<file path="src/rtl/register_file_pkg.sv">
// Shared types and helpers for the 2-read/1-write register file.
// Holds the clear-sequencer state encoding, default sizes and the
// byte-merge function used by the write path.
package register_file_pkg;

  typedef enum logic {
    CLR_IDLE,
    CLR_RUN
  } clr_state_e;

  localparam int DEF_DATA_W = 8;
  localparam int DEF_DEPTH  = 16;

  // Widest word the merge helper handles; callers zero-extend into it.
  localparam int MERGE_W    = 256;
  localparam int MERGE_BE_W = MERGE_W / 8;

  // Per-byte merge: enabled bytes take new data, disabled bytes keep the
  // old data if the entry was valid, otherwise they read back as zero.
  function automatic logic [MERGE_W-1:0] byte_merge(
    input logic [MERGE_W-1:0]    old_word,
    input logic [MERGE_W-1:0]    new_word,
    input logic [MERGE_BE_W-1:0] be,
    input logic                  old_valid
  );
    logic [MERGE_W-1:0] merged;
    merged = '0;
    for (int k = 0; k < MERGE_BE_W; k++) begin
      if (be[k])         merged[8*k +: 8] = new_word[8*k +: 8];
      else if (old_valid) merged[8*k +: 8] = old_word[8*k +: 8];
      else               merged[8*k +: 8] = 8'h00;
    end
    return merged;
  endfunction

endpackage

</file>
<file path="src/rtl/register_file_clear_seq.sv">
// Background clear sequencer: walks every entry index once, one per
// cycle, while holding busy high. A clear request while running is ignored.
module register_file_clear_seq
  import register_file_pkg::*;
#(
  parameter int DEPTH  = DEF_DEPTH,
  parameter int ADDR_W = $clog2(DEPTH)
) (
  input  logic              clock,
  input  logic              reset,
  input  logic              clear,
  output logic              busy,
  output logic              clr_en,
  output logic [ADDR_W-1:0] clr_idx
);

  clr_state_e state;

  // NOTE: all sequential state uses non-blocking assignments so every
  // register samples pre-edge values regardless of statement order.
  // Clear FSM: start on request, step the index, finish after the last entry.
  always_ff @(posedge clock) begin
    if (reset) begin
      state   <= CLR_IDLE;
      busy    <= 1'b0;
      clr_idx <= '0;
    end else begin
      case (state)
        CLR_IDLE: begin
          if (clear) begin
            state   <= CLR_RUN;
            busy    <= 1'b1;
            clr_idx <= '0;
          end
        end
        CLR_RUN: begin
          if (clr_idx == ADDR_W'(DEPTH - 1)) begin
            state <= CLR_IDLE;
            busy  <= 1'b0;
          end else begin
            clr_idx <= clr_idx + 1'b1;
          end
        end
        default: begin
          state <= CLR_IDLE;
          busy  <= 1'b0;
        end
      endcase
    end
  end

  // Busy is exactly the set of cycles in which an entry is being cleared.
  assign clr_en = busy;

endmodule

</file>
<file path="src/rtl/register_file_2r1w.sv">
// DEPTH x DATA_W register file: two registered read ports, one byte-enabled
// write port, per-entry valid bits and a background clear sequencer.
// Optional macro REGISTER_FILE_BYPASS_EN: same-cycle read of the address
// being written returns the merged post-write value instead of the old one.
module register_file_2r1w
  import register_file_pkg::*;
#(
  parameter int DATA_W = DEF_DATA_W,
  parameter int DEPTH  = DEF_DEPTH,
  parameter int ADDR_W = $clog2(DEPTH)
) (
  input  logic                clock,
  input  logic                reset,
  input  logic                wr_en,
  input  logic [ADDR_W-1:0]   wr_addr,
  input  logic [DATA_W-1:0]   wr_data,
  input  logic [DATA_W/8-1:0] wr_be,
  input  logic                rd0_en,
  input  logic [ADDR_W-1:0]   rd0_addr,
  output logic [DATA_W-1:0]   rd0_data,
  output logic                rd0_valid,
  input  logic                rd1_en,
  input  logic [ADDR_W-1:0]   rd1_addr,
  output logic [DATA_W-1:0]   rd1_data,
  output logic                rd1_valid,
  input  logic                clear,
  output logic                busy,
  output logic                wr_drop
);

  logic [DATA_W-1:0] mem [DEPTH];
  logic [DEPTH-1:0]  entry_valid;

  logic              clr_en;
  logic [ADDR_W-1:0] clr_idx;

  logic              wr_accept;
  logic [DATA_W-1:0] wr_merged;

  logic              rd_en_v       [2];
  logic [ADDR_W-1:0] rd_addr_v     [2];
  logic [DATA_W-1:0] rd_data_next  [2];
  logic              rd_valid_next [2];
  logic [DATA_W-1:0] rd_data_q     [2];
  logic              rd_valid_q    [2];

  register_file_clear_seq #(
    .DEPTH  (DEPTH),
    .ADDR_W (ADDR_W)
  ) u_clear_seq (
    .clock   (clock),
    .reset   (reset),
    .clear   (clear),
    .busy    (busy),
    .clr_en  (clr_en),
    .clr_idx (clr_idx)
  );

  // A write with no byte enabled is a no-op and must not set the valid bit.
  assign wr_accept = wr_en && !busy && (|wr_be);
  assign wr_merged = DATA_W'(byte_merge(MERGE_W'(mem[wr_addr]), MERGE_W'(wr_data),
                                        MERGE_BE_W'(wr_be), entry_valid[wr_addr]));

  assign rd_en_v[0]   = rd0_en;
  assign rd_en_v[1]   = rd1_en;
  assign rd_addr_v[0] = rd0_addr;
  assign rd_addr_v[1] = rd1_addr;

  // NOTE: the data array has no reset; valid bits mask stale contents, so the
  // array stays a plain storage block without a reset tree.
  // Storage update: clear sequencer zeroes one entry, or an accepted write lands.
  always_ff @(posedge clock) begin
    if (clr_en)    mem[clr_idx] <= '0;
    if (wr_accept) mem[wr_addr] <= wr_merged;
  end

  // Valid tracking: reset drops everything, clear drops one entry, writes set.
  always_ff @(posedge clock) begin
    if (reset) begin
      entry_valid <= '0;
    end else begin
      if (clr_en)    entry_valid[clr_idx] <= 1'b0;
      if (wr_accept) entry_valid[wr_addr] <= 1'b1;
    end
  end

  // Sticky flag for writes rejected while the clear sequence runs.
  always_ff @(posedge clock) begin
    if (reset)              wr_drop <= 1'b0;
    else if (wr_en && busy) wr_drop <= 1'b1;
  end

  // NOTE: every combinational output gets a default first so no path leaves
  // it unassigned, which would infer a latch.
  // Next read value per port: masked array contents, optionally bypassed.
  always_comb begin
    for (int p = 0; p < 2; p++) begin
      rd_valid_next[p] = entry_valid[rd_addr_v[p]];
      rd_data_next[p]  = entry_valid[rd_addr_v[p]] ? mem[rd_addr_v[p]] : '0;
`ifdef REGISTER_FILE_BYPASS_EN
      if (wr_accept && (rd_addr_v[p] == wr_addr)) begin
        rd_data_next[p]  = wr_merged;
        rd_valid_next[p] = 1'b1;
      end
`endif
    end
  end

  // Read registers: load on enable, otherwise hold.
  always_ff @(posedge clock) begin
    for (int p = 0; p < 2; p++) begin
      if (reset) begin
        rd_data_q[p]  <= '0;
        rd_valid_q[p] <= 1'b0;
      end else if (rd_en_v[p]) begin
        rd_data_q[p]  <= rd_data_next[p];
        rd_valid_q[p] <= rd_valid_next[p];
      end
    end
  end

  assign rd0_data  = rd_data_q[0];
  assign rd0_valid = rd_valid_q[0];
  assign rd1_data  = rd_data_q[1];
  assign rd1_valid = rd_valid_q[1];

endmodule

</file>
<file path="config.mk">
export PLATFORM = ihp-sg13g2
export DESIGN_NAME = register_file_2r1w
export DESIGN_NICKNAME = d
export VERILOG_FILES = /design/src/rtl/register_file_pkg.sv /design/src/rtl/register_file_clear_seq.sv /design/src/rtl/register_file_2r1w.sv
export SDC_FILE = /design/constraint.sdc
export NUM_CORES = 1
export LEC_CHECK = 0
export BUFFER_PORTS_ARGS = -buffer_cell sg13g2_buf_4
export CAP_MARGIN = 10
export CORE_MARGIN = 24
export CORE_UTILIZATION = 61
export CTS_CLUSTER_SIZE = 6
export DETAILED_ROUTE_END_ITERATION = 8
export MAX_ROUTING_LAYER = Metal4
export PLACE_DENSITY = 0.85
export REMOVE_ABC_BUFFERS = 1
export SYNTH_ARGS = -nofsm -noshare
export SYNTH_HDL_FRONTEND = slang
export SYNTH_SLANG_ARGS = --single-unit
</file>
<file path="constraint.sdc">
create_clock -name clock -period 1.47 [get_ports clock]
set_clock_uncertainty 0.15 [all_clocks]
set_input_delay 0 -clock clock [delete_from_list [all_inputs] [get_ports clock]]
set_output_delay 0 -clock clock [all_outputs]
set_load 0.005 [all_outputs]
</file>
==> reports/qor.yml, run 1 <==
h-tree-depth: 5
yosys_warnings: 1
fin_ws_ns: -0.0112
gr-usage-metal4: 0.00636
drt_first_pass_iters: 5
die_area_mm2: 0.0455
critPathMaxStageDelay_ns: 0.20
synth_cells: 658
port_buffers: 46
violations: "fanout limit, setup timing"
drt_iter0_drc: 499
vdd_drop_max_mv: 15.3
max_freq_ghz: 0.675
cts_made_buffers: 49
io_pins: 47
dp_hpwl_um: 24700
clockBufferDepth: 3
ys_seq_area_frac: 0.497
hold_path_class: "primary input to flip-flop"
root_buffer: "buf_8"
clock_latency_ns: 0.37
syn_to_final_growth_pct: 24.4
nNetsFinal: 996
hold_viol_final: 0
grt_max_degree: 17
crit_path_end_kind: "flip-flop"
final.period_utilization: 1.01
max_slew_margin: 0.878
p_per_area_mw_per_mm2: 596
path_class: "flip-flop to flip-flop"
cp_cell_sequence: "nand3b_1 > buf_1 > mux2_2 > nor2b_2 > nand2_2 > buf_2 > mux2_1"
drive_above_1_share: 0.185
post_drt_via_cell_ratio: 6.63
drc: 0
synth_ff_type: "dfrbpq_1"
grt_pass1_wl_um: 51800
vias: 6471
gr-usage-metal3: 0.150
cts_tree: "built"
synth.largest_area_cell: "dfrbpq_1"
busiest_layer: "Metal2"
synth_cell_type_count: 31
pre_cts_ws_ns: 0.0273
drt_wl_total_um: 34800
clock-sinks: 169
setup_viol: 7
floorplan.initialDensity: 0.621
critPathRequiredTime_ns: 1.58
floorplan.tapcells: 0
drv_cap: 0
antenna_found_initial: 0
rsz0062_at_grt: "true"
avgSynthCellArea_um2: 25.3
metal2_usage: 0.267
overflow: 0
fp.coreArea_mm2: 0.0268
startpoint_type: "flip-flop"
cp_slowest_cell: "nor2b_2"
avgRoutedWirePerCell_um: 35.7
cts.reportedPaths.clkPinSlew_ns: 0.03
power_uw: 12400
place_congestion: 0.602
ys_seq_elements: 169
worst_pin_slew_ns: 0.307
status: "finished with violations"
leakage_uw: 0.570
ys_top_cells_by_area: "dfrbpq_1, mux4_1, mux2_1"
rows: 43
syn_area_mm2: 0.0167
min_period_ns: 1.48
slew_viol_final: 0
crit_arrival_ns: 1.59
path_max_fanout: 4
synth_top_area_share: 0.497
yosysMostFrequentCell: "dfrbpq_1"
grt_pass1_vias: 6750
track_usage: 0.142
ant_nets: 0
synth_commonest_cells: "dfrbpq_1, mux2_1, mux4_1"
die_width_um: 213
antenna-diode-count: 0
drv_fanout: 1
dieHeight_um: 213
## metrics by stage
stage	instances	hold slack, ns	util	TNS (ns)	cell area [um^2]
final	976	0.0213	0.773	-0.0430	20700
after global routing	976	0.0147	0.773	-2.13	20700
after detailed placement	881	0.0675	0.692	0	18600
after global placement	881	0.0580	0.692	0	18600
after floorplan	749	-0.0973	-	-0.387	17000
after CTS	967	0.00180	0.767	0	20600
## power breakdown
| group | internal, uW | switching [uW] | total (uW) |
|---|---|---|---|
| Combinational | 569 | 369 | 938 |
| Clock | 3250 | 1550 | 4800 |
| Sequential | 6500 | 114 | 6620 |
| Total | 10300 | 2030 | 12400 |
## area by class of cell
class / count / area [um^2]
Inverter: 8 / 43.5
Timing Repair Buffer: 169 / 2190
Tie cell: 169 / 1230
Clock inverter: 9 / 49.0
Clock buffer: 49 / 1500
Multi-Input combinational cell: 403 / 7440
Fill cell: 911 / 6100
Sequential cell: 169 / 8280
## kinds of logic (layout without fill, tap and decap cells)
group / Yosys count / after routing / share of synthesized area
AOI/OAI and AO/OA: 70 / 70 / 0.0421
buffers and inverters: 85 / 235 / 0.0571
DFF: 169 / 169 / 0.497
muxes: 221 / 221 / 0.340
other: 1 / 169 / 0.000435
and+or+nand+nor: 112 / 112 / 0.0636
## placed cells by master (no fill, tap or decap), types with 7 or more instances in the layout
| master | netlist | layout |
|---|---|---|
| dfrbpq_1 | 169 | 169 |
| tiehi | 1 | 169 |
| mux2_1 | 136 | 136 |
| mux4_1 | 83 | 83 |
| buf_8 | 14 | 53 |
| buf_4 | 12 | 53 |
| buf_1 | 32 | 47 |
| a21oi_1 | 27 | 27 |
| buf_2 | 19 | 26 |
| o21ai_1 | 24 | 24 |
| dlygate4sd3_1 | 0 | 23 |
| nand2_1 | 22 | 22 |
| nor2b_1 | 18 | 18 |
| inv_1 | 8 | 17 |
| nand2_2 | 16 | 16 |
| buf_16 | 0 | 16 |
| and2_1 | 17 | 14 |
| a21o_1 | 14 | 14 |
| nor2_1 | 9 | 9 |
| nand3_1 | 7 | 7 |
## sequential cells by signal, indices dropped and copies added, names as in the netlist
name / cells
mem: 128
entry_valid: 16
rd_data_q: 16
u_clear_seq.clr_idx: 4
rd_valid_q: 2
u_clear_seq.busy: 1
u_clear_seq.state: 1
wr_drop: 1
## final timing paths
kind	start	end	slack, ns	cells after the start
setup / recovery	u_clear_seq.busy$_SDFFE_PP0P_	mem[10][6]$_DFFE_PP_	-0.01	7
hold / removal	rd1_addr[1]	rd_data_q[1][0]$_SDFFCE_PN0P_	0.02	4
setup reg to reg	u_clear_seq.busy$_SDFFE_PP0P_	mem[10][6]$_DFFE_PP_	-0.01	7
hold reg to reg	rd_data_q[0][0]$_SDFFCE_PN0P_	rd_data_q[0][0]$_SDFFCE_PN0P_	0.13	2
## worst max-delay path: cells and delay by family, from the launching register on
family        cells  cell delay (ns)
buf+inv           2             0.24
flops             1             0.17
mux               2             0.30
simple gates      3             0.49
## what timing repair did
action / CTS / global route
endpoints found under the setup margin: 9 / 107
setup buffers: 5 / 9
hold endpoints to repair: 161 / 0
hold buffers: 23 / 0
pin swaps: 0 / 9
gates resized for setup: 0 / 21
## layer usage
| layer | routed length, um | part of all wire |
|---|---|---|
| Metal5 | 0 | 0 |
| Metal3 | 14300 | 0.41 |
| Metal4 | 1910 | 0.055 |
| Metal2 | 18600 | 0.53 |
(Power assumes the default switching activity.)
==> inputs of run 2 (changes only) <==
Settings changed: BUFFER_PORTS_ARGS -buffer_cell sg13g2_buf_4 to -buffer_cell sg13g2_buf_2.
==> run 2 against run 1 <==
- the flow finishes with violations (fanout limit)
- non-clock buffer count decreased by 6
- wire length decreased by 1.3%
- global-route usage decreased by 0.059 points
- cell count decreased by 0.61%
- sequential power about the same
- maximum frequency increased by 6.6%
- total power decreased by 0.26%
- largest power group unchanged
==> reports/qor.yml, run 2 (same netlist as run 1, synthesis figures left out) <==
power_switching_uw: 2020
vdd_drop_max_mv: 12.0
dp.cells: 877
antenna-diode-count: 0
drc: 0
metal3_length_um: 14100
cp-startpoint: "u_clear_seq.busy$_SDFFE_PP0P_"
worstReg2RegEnd: "mem[11][1]$_DFFE_PP_"
switching_share: 0.164
max_freq_ghz: 0.720
cts_made_buffers: 49
drt_first_pass_iters: 5
clock_latency_ns: 0.37
fp.coreArea_mm2: 0.0268
setup_viol: 0
rows: 43
worst_pin_slew_ns: 0.313
min_to: "entry_valid[8]$_SDFF_PP0_"
slew_viol_final: 0
drv_fanout: 1
clock-sinks: 169
hold_path_class: "primary input to flip-flop"
port_buffers: 46
reg_top3: "mem (128), entry_valid (16), rd_data_q (16)"
drv_cap: 0
intPower_uw: 10300
place_congestion: 0.602
startpoint_type: "flip-flop"
timing.rr.start: "u_clear_seq.busy$_SDFFE_PP0P_"
vias: 6394
critPathMaxStageDelay_ns: 0.21
drt_wl_total_um: 34400
nNetsFinal: 990
p_per_area_mw_per_mm2: 603
hold_start: "wr_be"
antenna_found_initial: 0
violations: "fanout limit"
critPathRequiredTime_ns: 1.57
status: "finished with violations"
final_util: 0.761
root_buffer: "buf_8"
post_drt_via_cell_ratio: 6.59
hold_viol_final: 0
metal2Wirelength_um: 18800
wl_metal4_um: 1460
maxUsedRoutingLayer: "Metal4"
p_comb_frac: 0.074
path_max_fanout: 8
grt_pass1_vias: 6724
largest_reg_flops: 128
cts.reportedPaths.clkPinSlew_ns: 0.03
overflow: 0
cts_tree: "built"
clockBufferDepth: 3
ant_nets: 0
dp_hpwl_um: 24900
die_area_mm2: 0.0455
seqPwrFrac: 0.537
avgRoutedWirePerCell_um: 35.5
cp_slowest_cell: "mux2_2"
dieHeight_um: 213
whs_path_depth: 7
floorplan.initialDensity: 0.621
h-tree-depth: 5
crit_path_end_kind: "flip-flop"
min_period_ns: 1.39
finalNonFillerCells: 970
io_pins: 47
power_uw: 12300
layout_common_cells: "dfrbpq_1, tiehi, mux2_1"
cp_cell_sequence: "nand3b_1 > mux2_2 > nor2b_2 > nand2_2 > buf_4 > mux2_1"
ff2ff_path_depth: 6
crit_arrival_ns: 1.49
grt_pass1_wl_um: 51600
floorplan.tapcells: 0
reg2reg_slack_ns: 0.08
track_usage: 0.141
leakage_uw: 0.571
die_width_um: 213
drt_iter0_drc: 361
max_slew_margin: 0.875
clkPwrFrac: 0.388
drive_above_1_share: 0.189
syn_to_final_growth_pct: 22.5
final.period_utilization: 0.945
path_class: "flip-flop to flip-flop"
grt_max_degree: 17
top_register: "mem"
==> run 2: metrics by stage <==
step                setup WS, ns  area, um^2   TNS (ns)  hold WS [ns]
floorplan               -0.00641       17000     -0.387       -0.0973
global placement         0.00743       18300          0        0.0704
detailed placement     -0.000577       18300  -0.000577        0.0653
CTS                      0.00503       20300          0        0.0253
global route           -0.000926       20400   -0.00102        0.0269
finish                    0.0809       20400          0        0.0125
==> run 2: area by class of cell <==
cell class                 count  area (um^2)
clock buffer                  49         1500
clock inverter                 9         49.0
fill                         976         6420
inverter                       8         43.5
multi-input combinational    403         7440
sequential                   169         8280
tie                          169         1230
timing repair buffer         163         1880
==> run 2: power groups by stage <==
stage / logic (uW) / clock network (uW) / registers [uW]
2_1_floorplan: 544 / 0 / 6620
3_3_place_gp: 819 / 0 / 6650
3_5_place_dp: 839 / 0 / 6670
4_1_cts: 885 / 4780 / 6620
5_1_grt: 959 / 5000 / 6630
6_report: 913 / 4790 / 6620
==> run 2: layer usage <==
| metal | up-vias | track usage |
|---|---|---|
| Metal1 | 3106 | - |
| Metal2 | 3076 | 0.264 |
| Metal3 | 212 | 0.149 |
| Metal4 | 0 | 0.00753 |
| Metal5 | - | - |
==> run 2: how the worst max path moves through the flow <==
| stage | end | slack [ns] | cells past startpoint |
|---|---|---|---|
| final | mem[11][1]$_DFFE_PP_ | 0.08 | 6 |
| after global routing | mem[11][4]$_DFFE_PP_ | -0.0009 | 6 |
| after CTS | mem[7][2]$_DFFE_PP_ | 0.005 | 5 |
| after detailed placement | mem[8][6]$_DFFE_PP_ | -0.0006 | 6 |
| after global placement | rd_data_q[1][2]$_SDFFCE_PN0P_ | 0.007 | 6 |
| after floorplan | mem[8][0]$_DFFE_PP_ | -0.006 | 5 |
==> run 2: what timing repair did <==
action | 4_1_cts | 5_1_grt
hold endpoints to repair | 162 | 0
setup buffers | 5 | 9
setup endpoints to repair | 12 | 107
gates cloned | 0 | 0
gates resized for setup | 1 | 18
pin swaps | 2 | 3
hold buffers | 21 | 0
==> run 2: worst max-delay path, delay by kind of cell, from the launching register on <==
kind / cells / cell delay [ns]
DFF: 1 / 0.17
buffers and inverters: 1 / 0.14
muxes: 2 / 0.36
and+or+nand+nor: 3 / 0.45
==> inputs of run 3 (changes only) <==
Settings changed: CAP_MARGIN 10 to 0, CORE_UTILIZATION 61 to 62, PLACE_DENSITY 0.85 to 0.86, SYNTH_HIERARCHICAL from default to 1.
==> run 3 against run 2 <==
- the run ends with fanout limit, setup timing unresolved
- setup slack worse by 0.10 ns
- cell count up 38%
- hold slack better by 0.051 ns
- critical path type unchanged
- largest power group unchanged
==> reports/qor.yml, run 3 <==
status: "finished with violations"
violations: "fanout limit, setup timing"
min_period_ns: 1.49
wl_metal4_um: 5180
place_congestion: 0.697
grt_max_degree: 17
syn_area_mm2: 0.0177
hold_path_class: "primary input to flip-flop"
vias: 9267
reg_top3: "mem (128), entry_valid (16), rd_data_q (16)"
syn_to_final_growth_pct: 23.3
slew_viol_final: 0
synth_ff_type: "dfrbpq_1"
maxUsedRoutingLayer: "Metal4"
ys_seq_area_frac: 0.468
fin_ws_ns: -0.0206
avgRoutedWirePerCell_um: 34.7
nNetsFinal: 1362
drt_wl_total_um: 46600
layout_common_cells: "nand2_1, o21ai_1, tiehi"
max_freq_ghz: 0.671
pre_cts_ws_ns: 0.0431
max_slew_margin: 0.790
drv_fanout: 1
ys_seq_elements: 169
num-fill-cells: 1042
cts_made_buffers: 49
grt_pass1_vias: 8770
crit_arrival_ns: 1.58
drt_first_pass_iters: 5
yosysMostFrequentCell: "nand2_1"
crit_path_end_kind: "flip-flop"
track_usage: 0.174
die_width_um: 217
p_comb_frac: 0.092
ys_top_cells_by_area: "dfrbpq_1, mux4_1, nand2_1"
drc: 0
metal2Wirelength_um: 22200
critPathRequiredTime_ns: 1.56
rows: 44
clkPwrFrac: 0.373
vdd_drop_max_mv: 18.4
synth_cell_type_count: 35
yosys_warnings: 4
hold_viol_final: 0
setup_tns_ns: -0.0922
worst_pin_slew_ns: 0.528
cts.reportedPaths.clkPinSlew_ns: 0.03
intPower_uw: 10600
setup_viol: 12
cts_tree: "built"
port_buffers: 46
seqPwrFrac: 0.535
synth.largest_area_cell: "dfrbpq_1"
fp.coreArea_mm2: 0.0280
path_class: "flip-flop to flip-flop"
clock-sinks: 169
dp_hpwl_um: 31700
dieHeight_um: 217
layout.cells.most_common: "nand2_1"
ant_nets: 0
grt_pass1_wl_um: 67200
startpoint_type: "flip-flop"
overflow: 0
dp.cells: 1240
switching_share: 0.186
h-tree-depth: 5
avgSynthCellArea_um2: 17.6
clockBufferDepth: 3
p_per_area_mw_per_mm2: 595
io_pins: 47
power_switching_uw: 2420
root_buffer: "buf_8"
leakage_uw: 0.566
floorplan.tapcells: 0
finalNonFillerCells: 1342
synth_commonest_cells: "nand2_1, o21ai_1, dfrbpq_1"
path_max_fanout: 8
power_uw: 13000
metal3_length_um: 19200
top_register: "mem"
post_drt_via_cell_ratio: 6.91
synth_top_area_share: 0.468
die_area_mm2: 0.0470
drt_iter0_drc: 924
largest_reg_flops: 128
floorplan.initialDensity: 0.631
clock_latency_ns: 0.39
drv_cap: 0
synth_cells: 1003
final.period_utilization: 1.01
antenna-diode-count: 0
antenna_found_initial: 0
drive_above_1_share: 0.166
==> run 3: cell count changes after synthesis, moves of 16 or more <==
cell	change
o21ai_1	+146
buf_2	+19
a221oi_1	+17
nand2b_1	+16
nand2_1	+284
mux2_1	-135
==> run 3: layout make-up <==
type	instances	area [um^2]	share of cell area
Timing Repair Buffer	201	2280	0.105
Tie cell	169	1230	0.0563
Clock buffer	49	1500	0.0690
Clock inverter	9	49.0	0.00225
Sequential cell	169	8280	0.380
Multi-Input combinational cell	738	8420	0.386
Inverter	7	38.1	0.00175
==> run 3: path summary, 6_finish.rpt <==
check        slack, ns  depth (start not counted)                            end                                 from
min               0.06                          4  rd_data_q[1][2]$_SDFFCE_PN0P_                          rd1_addr[2]
max              -0.02                          9        mem[0][1]$_SDFFCE_PN0P_  u_clear_seq/clr_idx[0]$_SDFFE_PP0P_
min reg2reg       0.13                          2  rd_data_q[1][6]$_SDFFCE_PN0P_        rd_data_q[1][6]$_SDFFCE_PN0P_
max reg2reg      -0.02                          9        mem[0][1]$_SDFFCE_PN0P_  u_clear_seq/clr_idx[0]$_SDFFE_PP0P_
==> run 3: metrics by stage <==
step | cell area (um^2) | utilization | hold WS (ns)
CTS | 21500 | 0.767 | 0.0129
floorplan | 17900 | - | -0.0973
global placement | 19400 | 0.693 | 0.0392
finish | 21800 | 0.778 | 0.0633
detailed placement | 19400 | 0.693 | 0.0480
global route | 21800 | 0.778 | 0.0544
==> run 3: logic make-up after synthesis <==
| group | count (synthesis) | share of synthesized area |
|---|---|---|
| buffers and inverters | 94 | 0.0556 |
| muxes | 69 | 0.148 |
| DFF | 169 | 0.468 |
| AOI/OAI and AO/OA | 213 | 0.116 |
| xor gates and xnor gates | 4 | 0.00328 |
| other | 2 | 0.000821 |
| and+or+nand+nor | 452 | 0.209 |
==> run 3: routing by layer <==
layer | up-vias | global-route usage
Metal1 | 4181 | -
Metal2 | 4369 | 0.319
Metal5 | - | -
Metal4 | 0 | 0.0159
Metal3 | 717 | 0.185
==> run 3: repair_timing <==
item	4_1_cts	5_1_grt
hold endpoints to repair	135	4
hold buffers	32	1
setup buffers	0	14
endpoints found under the setup margin	0	129
resized for setup	0	31
==> run 3: power by group through the flow <==
stage	Clock, uW	Sequential (uW)	Combinational, uW
floorplan	0	6900	648
global placement	0	6960	1020
detailed placement	0	6980	1050
CTS	4780	6930	1120
global route	5010	6970	1260
finish	4840	6950	1190
==> run 3: critical path, cell delays in order (launching register included) <==
cell and delay (ns):
dfrbpq_1 0.20, xnor2_1 0.10, nand4_1 0.14, buf_4 0.12, buf_1 0.08, o21ai_1 0.14, buf_4 0.16, nor2_2 0.05
buf_8 0.10, o21ai_1 0.10
